===== config.mk =====
export PLATFORM = ihp-sg13g2
export DESIGN_NAME = fp_div_issue
export DESIGN_NICKNAME = d
export VERILOG_FILES = /design/src/rtl/fp_div_pkg.sv /design/src/rtl/fp_div_req_fifo.sv /design/src/rtl/fp_div_issue.sv
export SDC_FILE = /design/constraint.sdc
export NUM_CORES = 1
export LEC_CHECK = 0
export ABC_AREA = 1
export BUFFER_PORTS_ARGS = -buffer_cell sg13g2_buf_4
export CORE_MARGIN = 30
export CORE_UTILIZATION = 53
export CTS_BUF_LIST = sg13g2_buf_8
export CTS_CLUSTER_DIAMETER = 150
export DETAILED_ROUTE_END_ITERATION = 10
export PLACE_DENSITY = 0.78
export SKIP_LAST_GASP = 1
export SLEW_MARGIN = 20
export SYNTH_ARGS = -nofsm -noshare
export SYNTH_HDL_FRONTEND = slang
export SYNTH_HIERARCHICAL = 1
export SYNTH_SLANG_ARGS = --single-unit

===== constraint.sdc =====
create_clock -name clk -period 2.7 [get_ports clk]
set_input_delay 0.54 -clock clk [delete_from_list [all_inputs] [get_ports clk]]
set_output_delay 0.54 -clock clk [all_outputs]
set_load 0.05 [all_outputs]

===== src/rtl/fp_div_pkg.sv =====
// Shared types and helpers for the fixed-point divider issue stage.
// Holds the control-state encoding and the divide-by-zero result pattern.
package fp_div_pkg;

    typedef enum logic [1:0] {
        IDLE = 2'd0,
        RUN  = 2'd1,
        HOLD = 2'd2
    } state_t;

    function automatic int div_iters(input int width, input int frac_width);
        return width + frac_width;
    endfunction

    // Iteration count of the divider in its default 4-bit Q2.2 configuration.
    localparam int DIV_ITERS = div_iters(4, 2);

    function automatic logic [63:0] dbz_quotient(input int width);
        return (width >= 64) ? {64{1'b1}} : ((64'd1 << width) - 64'd1);
    endfunction

endpackage


===== src/rtl/fp_div_req_fifo.sv =====
// Two-entry request FIFO; head is always the oldest stored entry.
// Push into a full FIFO and pop from an empty one are ignored.
module fp_div_req_fifo
    import fp_div_pkg::*;
#(
    parameter int DW = 8
) (
    input  logic          clk,
    input  logic          reset,
    input  logic          push,
    input  logic          pop,
    input  logic [DW-1:0] din,
    output logic [DW-1:0] head,
    output logic [1:0]    count
);

    logic [DW-1:0] mem_q [2];
    logic [DW-1:0] mem_d [2];
    logic          wr_ptr_q, wr_ptr_d;
    logic          rd_ptr_q, rd_ptr_d;
    logic [1:0]    count_q, count_d;
    logic          push_ok, pop_ok;

    always_comb begin
        push_ok  = push && (count_q != 2'd2);
        pop_ok   = pop && (count_q != 2'd0);
        mem_d    = mem_q;
        wr_ptr_d = wr_ptr_q ^ push_ok;
        rd_ptr_d = rd_ptr_q ^ pop_ok;
        count_d  = count_q + {1'b0, push_ok} - {1'b0, pop_ok};
        if (push_ok) begin
            mem_d[wr_ptr_q] = din;
        end
    end

    always_ff @(posedge clk) begin
        if (reset) begin
            wr_ptr_q <= 1'b0;
            rd_ptr_q <= 1'b0;
            count_q  <= 2'd0;
        end else begin
            wr_ptr_q <= wr_ptr_d;
            rd_ptr_q <= rd_ptr_d;
            count_q  <= count_d;
        end
    end

    // Payload storage needs no reset: count gates every use of it.
    always_ff @(posedge clk) begin
        mem_q <= mem_d;
    end

    assign head  = mem_q[rd_ptr_q];
    assign count = count_q;

endmodule


===== src/rtl/fp_div_issue.sv =====
// Issue/collect stage in front of a go/done fixed-point divider: queues requests,
// sequences the divider, short-circuits divide-by-zero and times out a hung divider.
module fp_div_issue
    import fp_div_pkg::*;
#(
    parameter int WIDTH      = 4,
    parameter int INT_WIDTH  = 2,
    parameter int FRAC_WIDTH = 2,
    parameter int WDOG_SLACK = 4
) (
    input  logic             clk,
    input  logic             reset,
    input  logic             in_valid,
    output logic             in_ready,
    input  logic [WIDTH-1:0] in_left,
    input  logic [WIDTH-1:0] in_right,
    output logic             div_go,
    output logic [WIDTH-1:0] div_left,
    output logic [WIDTH-1:0] div_right,
    input  logic             div_done,
    input  logic [WIDTH-1:0] div_quotient,
    input  logic [WIDTH-1:0] div_remainder,
    output logic             out_valid,
    input  logic             out_ready,
    output logic [WIDTH-1:0] out_quotient,
    output logic [WIDTH-1:0] out_remainder,
    output logic             out_dbz,
    output logic             out_timeout
);

    localparam int ITERS = div_iters(WIDTH, FRAC_WIDTH);
    localparam int LIMIT = ITERS + WDOG_SLACK;
    localparam int WD_W  = $clog2(LIMIT + 1);
    localparam logic [WD_W-1:0]  WD_LAST = WD_W'(LIMIT - 1);
    localparam logic [WIDTH-1:0] DBZ_Q   = WIDTH'(dbz_quotient(WIDTH));

    if (INT_WIDTH + FRAC_WIDTH != WIDTH) begin : g_fmt_check
        $error("fp_div_issue: INT_WIDTH + FRAC_WIDTH must equal WIDTH");
    end

    state_t              state_q, state_d;
    logic [WD_W-1:0]     wdog_q, wdog_d;
    logic [WIDTH-1:0]    quot_q, quot_d;
    logic [WIDTH-1:0]    rem_q, rem_d;
    logic                dbz_q, dbz_d;
    logic                to_q, to_d;

    logic [2*WIDTH-1:0]  fifo_head;
    logic [1:0]          fifo_count;
    logic                fifo_push, fifo_pop;
    logic [WIDTH-1:0]    head_left, head_right;

    assign in_ready   = (fifo_count != 2'd2);
    assign fifo_push  = in_valid && in_ready;
    assign head_left  = fifo_head[2*WIDTH-1:WIDTH];
    assign head_right = fifo_head[WIDTH-1:0];

    fp_div_req_fifo #(
        .DW (2*WIDTH)
    ) u_req_fifo (
        .clk   (clk),
        .reset (reset),
        .push  (fifo_push),
        .pop   (fifo_pop),
        .din   ({in_left, in_right}),
        .head  (fifo_head),
        .count (fifo_count)
    );

    always_comb begin
        state_d  = state_q;
        wdog_d   = wdog_q;
        quot_d   = quot_q;
        rem_d    = rem_q;
        dbz_d    = dbz_q;
        to_d     = to_q;
        fifo_pop = 1'b0;
        case (state_q)
            IDLE: begin
                if (fifo_count != 2'd0) begin
                    if (head_right != '0) begin
                        state_d = RUN;
                        wdog_d  = '0;
                    end else begin
                        // Divide-by-zero never reaches the divider.
                        fifo_pop = 1'b1;
                        state_d  = HOLD;
                        quot_d   = DBZ_Q;
                        rem_d    = head_left;
                        dbz_d    = 1'b1;
                        to_d     = 1'b0;
                    end
                end
            end
            RUN: begin
                wdog_d = wdog_q + 1'b1;
                if (div_done) begin
                    fifo_pop = 1'b1;
                    state_d  = HOLD;
                    quot_d   = div_quotient;
                    rem_d    = div_remainder;
                    dbz_d    = 1'b0;
                    to_d     = 1'b0;
                end else if (wdog_q == WD_LAST) begin
                    fifo_pop = 1'b1;
                    state_d  = HOLD;
                    quot_d   = '0;
                    rem_d    = '0;
                    dbz_d    = 1'b0;
                    to_d     = 1'b1;
                end
            end
            HOLD: begin
                if (out_ready) begin
                    state_d = IDLE;
                end
            end
            default: begin
                state_d = IDLE;
            end
        endcase
    end

    always_ff @(posedge clk) begin
        if (reset) begin
            state_q <= IDLE;
            wdog_q  <= '0;
            quot_q  <= '0;
            rem_q   <= '0;
            dbz_q   <= 1'b0;
            to_q    <= 1'b0;
        end else begin
            state_q <= state_d;
            wdog_q  <= wdog_d;
            quot_q  <= quot_d;
            rem_q   <= rem_d;
            dbz_q   <= dbz_d;
            to_q    <= to_d;
        end
    end

    // Go falls in the done cycle so the divider cannot re-arm on the same operands.
    assign div_go        = (state_q == RUN) && !div_done && !reset;
    assign div_left      = head_left;
    assign div_right     = head_right;
    assign out_valid     = (state_q == HOLD);
    assign out_quotient  = quot_q;
    assign out_remainder = rem_q;
    assign out_dbz       = dbz_q;
    assign out_timeout   = to_q;

endmodule


==> impl_metrics.ini, run 1 <==
[power_and_ir_drop]
pwr-share-comb = 0.435
p_leak_uw = 0.148
clkPwrFrac = 0.147
irDropWorstVdd_v = 0.00561
powerDensity_nw_per_um2 = 567
internal-power_uw = 1720
p_total_uw = 2660
p_sw_uw = 935
swShare = 0.352
seqPwrFrac = 0.418

[critical_path]
critPathMostFrequentCell = nand2_1
crit_required_ns = 2.75
cp-start-kind = flip-flop
crit_path_cell_trace = buf_1 -> mux2_1 -> nor2_2 -> nand2_1 -> nand2_1 -> nand3_1 -> inv_1 -> nor2b_2 -> nand2_2 -> a21oi_1 -> nand2_1 -> nor2b_1
arrival_ns = 1.84
crit_start = u_req_fifo/rd_ptr_q$_SDFF_PP0_
worst-path-buf-inv = 2
r2r_setup_slack_ns = 0.91
endpoint_kind = flip-flop
reg2reg_depth = 12
path_class = flip-flop to flip-flop
r2r_end = u_req_fifo/count[1]$_SDFF_PP0_
cpLargestDelayFamily = simple AND/OR/NAND/NOR gates
worst_path_max_delay_cell = mux2_1
rr_startpoint = u_req_fifo/rd_ptr_q$_SDFF_PP0_
max_stage_delay_ns = 0.23
crit_fanout = 7

[sta]
min_period_ns = 1.79
period_share = 0.663
maxSlewHeadroom = 0.905
setup_slack_ns = 0.911
grt_setup_unrepaired = false
setup_tns_ns = 0
finalHoldViolations = 0
max_freq_mhz = 559
fin_hold_ws_ns = 0.287
finClkSkew_ns = 0.00211
tightest_slew_ns = 0.238
slew_viol_final = 0
drv_fanout = 0
setup_viol = 0

[grt]
grt_overflow_total = 0
grt_first_pass_wirelength_um = 10100
antenna_found_initial = 0
grt_max_degree = 9
grtUsageTotal = 0.0450
grt_pass1_vias = 1645

[floorplanning]
num_rows = 21
taps = 0
start_util = 0.559
pin_count = 42
core_sq_um = 6550
die_y_um = 143
fp.dieW_um = 143
die_area_sq_um = 20500

[drt]
wirelength_um = 6520
wl_per_cell_um = 19.6
antenna_left = 0
drt-metal2-wl_um = 3530
via_count = 1619
drt_iter0_drc = 91
dr.pass1.iters = 4
wl_metal4_um = 48
drt-vias-per-instance = 4.86
wl_metal3_um = 2950
route.detailed.drc = 0

[final_layout]
insertedDiodeCount = 0
fin_util = 0.716
syn2layout_area_growth_pct = 28.0
drive_above_1_share = 0.276
layout.nets = 352

[placement]
gp_congestion = 0.505
dp_hpwl_um = 5170
place_ws_ns = 0.914
placement.io_buffers = 41

[synthesis]
synth_top_area_frac = 0.481
syn_area_per_cell_sq_um = 15.2
syn-instance-count = 241
syn_area_sq_um = 3660
yosysWarningCount = 4
ys_ff_latch = 36
synth_seq_area_share = 0.481
synthTopCellsByArea = dfrbpq_1 48%, nand2_1 7.1%, nand2_2 6.2%
synth_top_area_cell = dfrbpq_1
synth_flop_cell = dfrbpq_1
synth_cell_types = 24

[cts]
cts_hold_buf = 0
clk_path_buf_depth = 2
cts_buffers = 9
cts_setup_buffers = 0
clock_sinks = 36
cts_max_level = 3
clk_pin_slew_ns = 0.03
root_buffer = buf_8
post_cts_resized = 0
worstSkewPairLatency_ns = 0.17
cts_tree = done

[worst_hold_path]
whs_endpoint = u_req_fifo/mem_q[9]$_DFFE_PP_
worstHoldStart = u_req_fifo/mem_q[9]$_DFFE_PP_
hold_path.class = flip-flop to flip-flop
holdPathStages = 2

[status]
status = finished, final reports clean

[flow_run]
maxCapViolations = 0
registers in the layout, summed over array words and instances (netlist names):
register and cells:
out_timeout 1, u_req_fifo/wr_ptr_q 1, out_remainder 4, state_q 2
u_req_fifo/count 2, out_dbz 1, u_req_fifo/mem_q 16, u_req_fifo/rd_ptr_q 1
out_quotient 4, wdog_q 4
through the flow:
stage | cell area, sq um | std cells
3_3_place_gp | 4460 | 320
2_1_floorplan | 3910 | 275
5_1_grt | 4690 | 333
3_5_place_dp | 4460 | 320
6_report | 4690 | 333
4_1_cts | 4690 | 333
placed cells by master (no fill, tap or decap), drive strengths merged:
cell and count:
a21oi 26, a22oi 1, and2 1, buf 62, dfrbpq 36, inv 33, mux2 8, nand2 57
nand2b 3, nand3 7, nand3b 1, nor2 36, nor2b 12, nor3 1, o21ai 11, tiehi 36
xnor2 2
worst max path at each step:
stage	to	slack [ns]	cells past startpoint
global route	u_req_fifo/count[1]$_SDFF_PP0_	0.66	14
finish	u_req_fifo/count[1]$_SDFF_PP0_	0.91	12
detailed placement	u_req_fifo/count[1]$_SDFF_PP0_	0.91	12
floorplan	u_req_fifo/count[1]$_SDFF_PP0_	0.95	13
global placement	u_req_fifo/count[1]$_SDFF_PP0_	1.01	12
CTS	u_req_fifo/count[1]$_SDFF_PP0_	0.91	12
cells by family (layout without fill, tap and decap cells):
| logic type | count (synthesis) | in the layout | synth area share |
|---|---|---|---|
| XOR/XNOR | 2 | 2 | 0.00792 |
| other | 2 | 36 | 0.00396 |
| buffers and inverters | 37 | 95 | 0.0832 |
| AND/OR/NAND/NOR | 118 | 118 | 0.282 |
| AO/OA/AOI/OAI | 38 | 38 | 0.102 |
| flip-flops | 36 | 36 | 0.481 |
| multiplexers | 8 | 8 | 0.0396 |
Yosys cell counts (2+ instances only):
cell       n
tiehi      2
nor2_2    13
buf_8      3
inv_1     27
nor2b_1   11
o21ai_1   11
dfrbpq_1  36
mux2_1     8
nor2_1    23
nand2b_1   3
inv_4      2
nand2_2   21
buf_4      4
a21oi_1   21
a21oi_2    5
nand2_1   36
xnor2_1    2
nand3_1    7
layout make-up:
class | instances | area, sq um
Clock inverter | 4 | 21.8
Multi-Input combinational cell | 166 | 1580
Sequential cell | 36 | 1760
Timing Repair Buffer | 53 | 682
Inverter | 29 | 169
Tie cell | 36 | 261
Fill cell | 323 | 1860
Clock buffer | 9 | 212
power groups by stage:
stage	Sequential [uW]	Combinational (uW)	Clock (uW)
floorplan	1190	798	0
global placement	1120	1150	0
detailed placement	1120	1160	0
CTS	1110	1170	398
global route	1130	1270	417
finish	1110	1160	391
metal layers:
layer / up-vias / part of all wire / track usage
Metal1: 925 / - / -
Metal2: 684 / 0.54 / 0.111
Metal3: 10 / 0.45 / 0.0732
Metal4: 0 / 0.0074 / 0
Metal5: - / 0 / 0
worst reg2reg max path: stages (launching register included):
cell and delay [ns]:
dfrbpq_1 0.20, buf_1 0.21, mux2_1 0.23, nor2_2 0.08, nand2_1 0.06, nand2_1 0.06, nand3_1 0.23, inv_1 0.09
nor2b_2 0.16, nand2_2 0.11, a21oi_1 0.12, nand2_1 0.06, nor2b_1 0.07
(Power assumes the default switching activity.)
==> inputs of run 2 (changes only) <==
- clock period: 2.7 -> 1.8 ns (I/O delays scaled with it)
==> run 2 against run 1 <==
Non-clock buffer count grew 2. Total power rose by 50%. Global-route usage about the same. Sequential power increased by 50%. Register-to-register slack worse by 0.59 ns. Setup slack worse by 0.59 ns. Via count increased by 1.2%. Critical path depth grew 1. Count of clock-buffer cells in the layout unchanged. Die area is the same. Cell count increased by 0.60%.
==> impl_metrics.ini, run 2 (same netlist as run 1, synthesis figures left out) <==
[status]
status = finished, final reports clean

[placement]
gp_congestion = 0.503
placement.io_buffers = 41
dp_hpwl_um = 5370
dpl_cell_area_sq_um = 4470

[final_layout]
drive_above_1_share = 0.275
layout.nets = 354
stdcell_area_sq_um = 4700
insertedDiodeCount = 0
fillCellCount = 325
final_cell_mix = 41 x buf_4, 36 x nand2_1, 36 x dfrbpq_1, 36 x tiehi, 31 x inv_1
top_register = u_req_fifo/mem_q
largest_reg_flops = 16
syn2layout_area_growth_pct = 28.4
final_common_cell = buf_4

[sta]
fin_hold_ws_ns = 0.286
setup_tns_ns = 0
maxSlewHeadroom = 0.922
slew_viol_final = 0
finalHoldViolations = 0
drv_fanout = 0
min_period_ns = 1.48
max_freq_mhz = 675
finClkSkew_ns = 0.00218
tightest_slew_ns = 0.195
grt_setup_unrepaired = false
setup_viol = 0
period_share = 0.823

[cts]
worstSkewPairLatency_ns = 0.17
cts_max_level = 3
post_cts_resized = 0
cts_setup_buffers = 0
clock_sinks = 36
clk_path_buf_depth = 2
cts_hold_buf = 0
cts_buffers = 9
root_buffer = buf_8
clk_pin_slew_ns = 0.03
cts_tree = done

[critical_path]
crit_path_cell_trace = mux2_1 -> nor2_2 -> nand2_1 -> nand2_1 -> nand3_1 -> inv_1 -> nor2b_2 -> nand2_2 -> nand2_2 -> nand2_1 -> nand2_1 -> nand2_1 -> nor2b_1
max_stage_delay_ns = 0.27
path_class = flip-flop to flip-flop
crit_required_ns = 1.85
crit_start = u_req_fifo/rd_ptr_q$_SDFF_PP0_
critPathMostFrequentCell = nand2_1
rr_startpoint = u_req_fifo/rd_ptr_q$_SDFF_PP0_
r2r_end = u_req_fifo/count[1]$_SDFF_PP0_
arrival_ns = 1.53
reg2reg_depth = 13
r2r_setup_slack_ns = 0.32
endpoint_kind = flip-flop
cp-start-kind = flip-flop
crit_fanout = 7
worst_path_max_delay_cell = dfrbpq_1

[grt]
antenna_found_initial = 0
grt_overflow_total = 0
grt_max_degree = 9
grtUsageTotal = 0.0449
grt_pass1_vias = 1691
grt_first_pass_wirelength_um = 10000

[power_and_ir_drop]
p_leak_uw = 0.145
powerDensity_nw_per_um2 = 849
irDropWorstVdd_v = 0.00866

[drt]
wl_per_cell_um = 19.2
drt_iter0_drc = 45
drt-metal2-wl_um = 3400
antenna_left = 0
drt-vias-per-instance = 4.89
wl_metal3_um = 3010
dr.pass1.iters = 4
wl_metal4_um = 17
route.detailed.drc = 0
via_count = 1638
wirelength_um = 6430

[floorplanning]
fp.dieW_um = 143
taps = 0
core_sq_um = 6550
die_y_um = 143
die_area_sq_um = 20500
start_util = 0.559
pin_count = 42
num_rows = 21

[worst_hold_path]
holdPathStages = 2
hold_path.class = flip-flop to flip-flop
worstHoldStart = out_timeout$_SDFFE_PP0P_
whs_endpoint = out_timeout$_SDFFE_PP0P_

[flow_run]
maxCapViolations = 0
## run 2: cell types whose count changed in the layout (fill, tap and decap cells not counted)
cell   before  now
buf_1      12   14
## run 2: worst max-delay path, delay by kind of cell (launching register included)
kind | cells | cell delay, ns
multiplexers | 1 | 0.22
AND/OR/NAND/NOR | 11 | 0.82
flip-flops | 1 | 0.27
buffers and inverters | 1 | 0.06
## run 2: metrics by stage
stage	std cells	worst slack [ns]	total power (uW)	utilization
6_report	335	0.318	3990	0.718
4_1_cts	335	0.309	4030	0.718
5_1_grt	335	0.134	4220	0.718
2_1_floorplan	275	0.0547	2990	-
3_5_place_dp	322	0.328	3440	0.682
3_3_place_gp	322	0.416	3420	0.682
## run 2: cell type report
type	count	area [sq um]	area share
clock buffers	9	212	0.0451
clock inverters	4	21.8	0.00463
inverters	29	169	0.0359
multi-input cells	166	1580	0.336
flip-flops and latches	36	1760	0.375
tie cells	36	261	0.0555
repair buffers	55	697	0.148
## run 2: worst max path at each step
stage	end	cells after the start	slack [ns]
finish	u_req_fifo/count[1]$_SDFF_PP0_	13	0.32
global route	u_req_fifo/count[1]$_SDFF_PP0_	13	0.13
CTS	u_req_fifo/count[1]$_SDFF_PP0_	13	0.31
detailed placement	u_req_fifo/count[1]$_SDFF_PP0_	13	0.33
global placement	u_req_fifo/count[1]$_SDFF_PP0_	11	0.42
floorplan	u_req_fifo/count[1]$_SDFF_PP0_	13	0.05
## run 2: power breakdown
group	switching, uW	internal (uW)
Combinational	1060	680
Clock	213	373
Sequential	136	1540
Total	1400	2590
## run 2: metal layers
layer,global-route usage,part of all wire
Metal2,0.110,0.53
Metal5,0,0
Metal4,0,0.0026
Metal3,0.0736,0.47
==> inputs of run 3 (changes only) <==
- ABC_AREA: 1 -> 0
- CORE_UTILIZATION: 53 -> 51
- PLACE_DENSITY: 0.78 -> 0.8
- clock period: 1.8 -> 1.3 ns (I/O delays scaled with it)
==> run 3 against run 2 <==
The run now ends with negative setup slack unresolved. Critical path depth down 4. Largest cell class unchanged. Non-clock buffer count up 16. Sequential power up 23%.
==> impl_metrics.ini, run 3 <==
[worst_hold_path]
holdPathStages = 2
hold_path.class = input pin to flip-flop
worstHoldStart = reset
whs_endpoint = u_req_fifo/rd_ptr_q$_SDFF_PP0_

[grt]
grt_first_pass_wirelength_um = 10500
grt_overflow_total = 0
grt_max_degree = 9
grtUsageTotal = 0.0490
grt_use_metal4 = 0
grt-busiest-layer = Metal2
grt_pass1_vias = 1644
use_metal2 = 0.125
antenna_found_initial = 0
use_metal3 = 0.0760

[flow_run]
maxCapViolations = 0

[power_and_ir_drop]
p_leak_uw = 0.145
clkPwrFrac = 0.199
internal-power_uw = 3050
swShare = 0.269
pwr-share-comb = 0.308
seqPwrFrac = 0.493
p_sw_uw = 1120
irDropWorstVdd_v = 0.00813
powerDensity_nw_per_um2 = 910
p_total_uw = 4180

[floorplanning]
taps = 0
start_util = 0.524
die_area_sq_um = 19800
num_rows = 21
core_sq_um = 6360
fp.dieW_um = 141
pin_count = 42
die_y_um = 141

[final_layout]
insertedDiodeCount = 0
syn2layout_area_growth_pct = 37.6
final_cell_mix = 43 x buf_4, 36 x tiehi, 34 x dfrbpq_1, 25 x buf_1, 20 x mux2_1
drive_above_1_share = 0.240
final_common_cell = buf_4
fin_util = 0.721
largest_reg_flops = 16
fin_cells = 288
fillCellCount = 291
top_register = u_req_fifo/mem_q
layout.nets = 304

[critical_path]
arrival_ns = 1.47
crit_start = u_req_fifo/rd_ptr_q$_SDFF_PP0_
cpLargestDelayFamily = simple AND/OR/NAND/NOR gates
endpoint_kind = flip-flop
reg2reg_depth = 9
path_class = flip-flop to flip-flop
crit_path_cell_trace = mux2_2 -> or4_1 -> o21ai_1 -> nand3b_1 -> buf_4 -> inv_4 -> nand2b_1 -> nand3_1 -> a21oi_1
max_stage_delay_ns = 0.22
rr_startpoint = u_req_fifo/rd_ptr_q$_SDFF_PP0_
cp-start-kind = flip-flop
crit_fanout = 6
worst_path_max_delay_cell = dfrbpq_2
worst-path-buf-inv = 2
r2r_setup_slack_ns = -0.13
crit_required_ns = 1.35
r2r_end = u_req_fifo/count[1]$_SDFF_PP0_
crit_cells = 9

[synthesis]
synth_seq_area_share = 0.529
syn-instance-count = 176
yosysWarningCount = 4
synth_common_cells = 36 x dfrbpq_1, 24 x mux2_1, 14 x a21oi_1, 14 x o21ai_1, 12 x a221oi_1
synth_cell_types = 27
synthMostInstantiatedCell = dfrbpq_1
ys_ff_latch = 36
syn_area_sq_um = 3330
syn_area_per_cell_sq_um = 18.9
synthTopCellsByArea = dfrbpq_1 53%, mux2_1 13%, a221oi_1 5.2%
synth_top_area_frac = 0.529
synth_top_area_cell = dfrbpq_1
synth_flop_cell = dfrbpq_1

[cts]
clock_sinks = 36
cts_buffers = 9
clk_path_buf_depth = 2
clk_pin_slew_ns = 0.03
cts_max_level = 3
root_buffer = buf_8
cts_tree = done
cts_hold_buf = 0
worstSkewPairLatency_ns = 0.17

[drt]
drt-vias-per-instance = 5.47
wl_per_cell_um = 23.7
route.detailed.drc = 0
antenna_left = 0
via_count = 1576
dr.pass1.iters = 4
drt_iter0_drc = 55
wirelength_um = 6830

[sta]
setup_slack_ns = -0.128
setup_viol = 11
min_period_ns = 1.43
maxSlewHeadroom = 0.902
max_freq_mhz = 700
finClkSkew_ns = 0.00397
drv_fanout = 0
slew_viol_final = 0
grt_setup_unrepaired = true
tightest_slew_ns = 0.245
finalHoldViolations = 0
period_share = 1.10

[placement]
placement.io_buffers = 41
gp_congestion = 0.537
dp_hpwl_um = 5370
dpl.cell_count = 264

[status]
status = complete, but fails checks
violations = negative setup slack
## run 3: cell types whose count changed after synthesis, moves of 5 or more
cell and change:
mux2_1 +16, a21oi_2 -5, nand2_2 -21, a221oi_1 +12, nor3_1 +6, nor2b_1 -8
a21oi_1 -7, nor2_2 -13, nand2_1 -29, inv_1 -16, and2_1 +5, nor2_1 -17
## run 3: cell families (layout without fill, tap and decap cells)
| logic type | Yosys count | in the layout | synth area share |
|---|---|---|---|
| other | 2 | 36 | 0.00435 |
| multiplexers | 25 | 25 | 0.137 |
| AND/OR/NAND/NOR | 50 | 50 | 0.138 |
| XOR/XNOR | 1 | 1 | 0.00435 |
| flip-flops | 36 | 36 | 0.529 |
| AO/OA/AOI/OAI | 41 | 41 | 0.132 |
| buffers and inverters | 21 | 99 | 0.0555 |
## run 3: repair_timing
action / 4_1_cts / 5_1_grt
resized for setup: 3 / 5
endpoints found under the setup margin: 13 / 18
setup buffers: 3 / 6
pin swaps: 5 / 3
## run 3: layout make-up
class	instances	area, sq um	area share
flip-flops and latches	36	1770	0.385
multi-input cells	117	1390	0.303
repair buffers	71	847	0.185
tie cells	36	261	0.0569
clock buffers	9	212	0.0462
inverters	12	72.6	0.0158
clock inverters	7	38.1	0.00830
## run 3: how the worst max path moves through the flow
stage                                     end
4_1_cts        u_req_fifo/count[1]$_SDFF_PP0_
5_1_grt        u_req_fifo/count[1]$_SDFF_PP0_
6_report       u_req_fifo/count[1]$_SDFF_PP0_
2_1_floorplan  u_req_fifo/count[1]$_SDFF_PP0_
3_5_place_dp   u_req_fifo/count[1]$_SDFF_PP0_
3_3_place_gp   u_req_fifo/count[1]$_SDFF_PP0_
## run 3: routing by layer
layer	vias to the layer above	part of all wire	routed length [um]
Metal5	-	0	0
Metal4	0	0.025	169
Metal3	28	0.44	2990
Metal2	708	0.54	3670
Metal1	840	-	-
## run 3: worst register-to-register path, stage delays in order (launching register included)
cell and delay, ns:
dfrbpq_2 0.22, mux2_2 0.19, or4_1 0.22, o21ai_1 0.12, nand3b_1 0.15, buf_4 0.13
inv_4 0.04, nand2b_1 0.07, nand3_1 0.09, a21oi_1 0.08
## run 3: power groups by stage
stage / Clock (uW) / Sequential, uW / Combinational [uW]
floorplan: 0 / 2140 / 733
global placement: 0 / 2070 / 1220
detailed placement: 0 / 2080 / 1230
CTS: 846 / 2070 / 1270
global route: 890 / 2090 / 1380
finish: 832 / 2060 / 1280
## run 3: through the flow
stage               TNS, ns  hold slack [ns]  setup slack (ns)  instance area [sq um]
global route          -2.20            0.241            -0.226                   4590
finish                -1.14            0.248            -0.128                   4590
CTS                   -1.09            0.239            -0.128                   4530
floorplan            -0.865            0.299            -0.143                   3610
detailed placement   -0.708            0.305            -0.122                   4240
global placement     -0.128            0.298           -0.0421                   4240
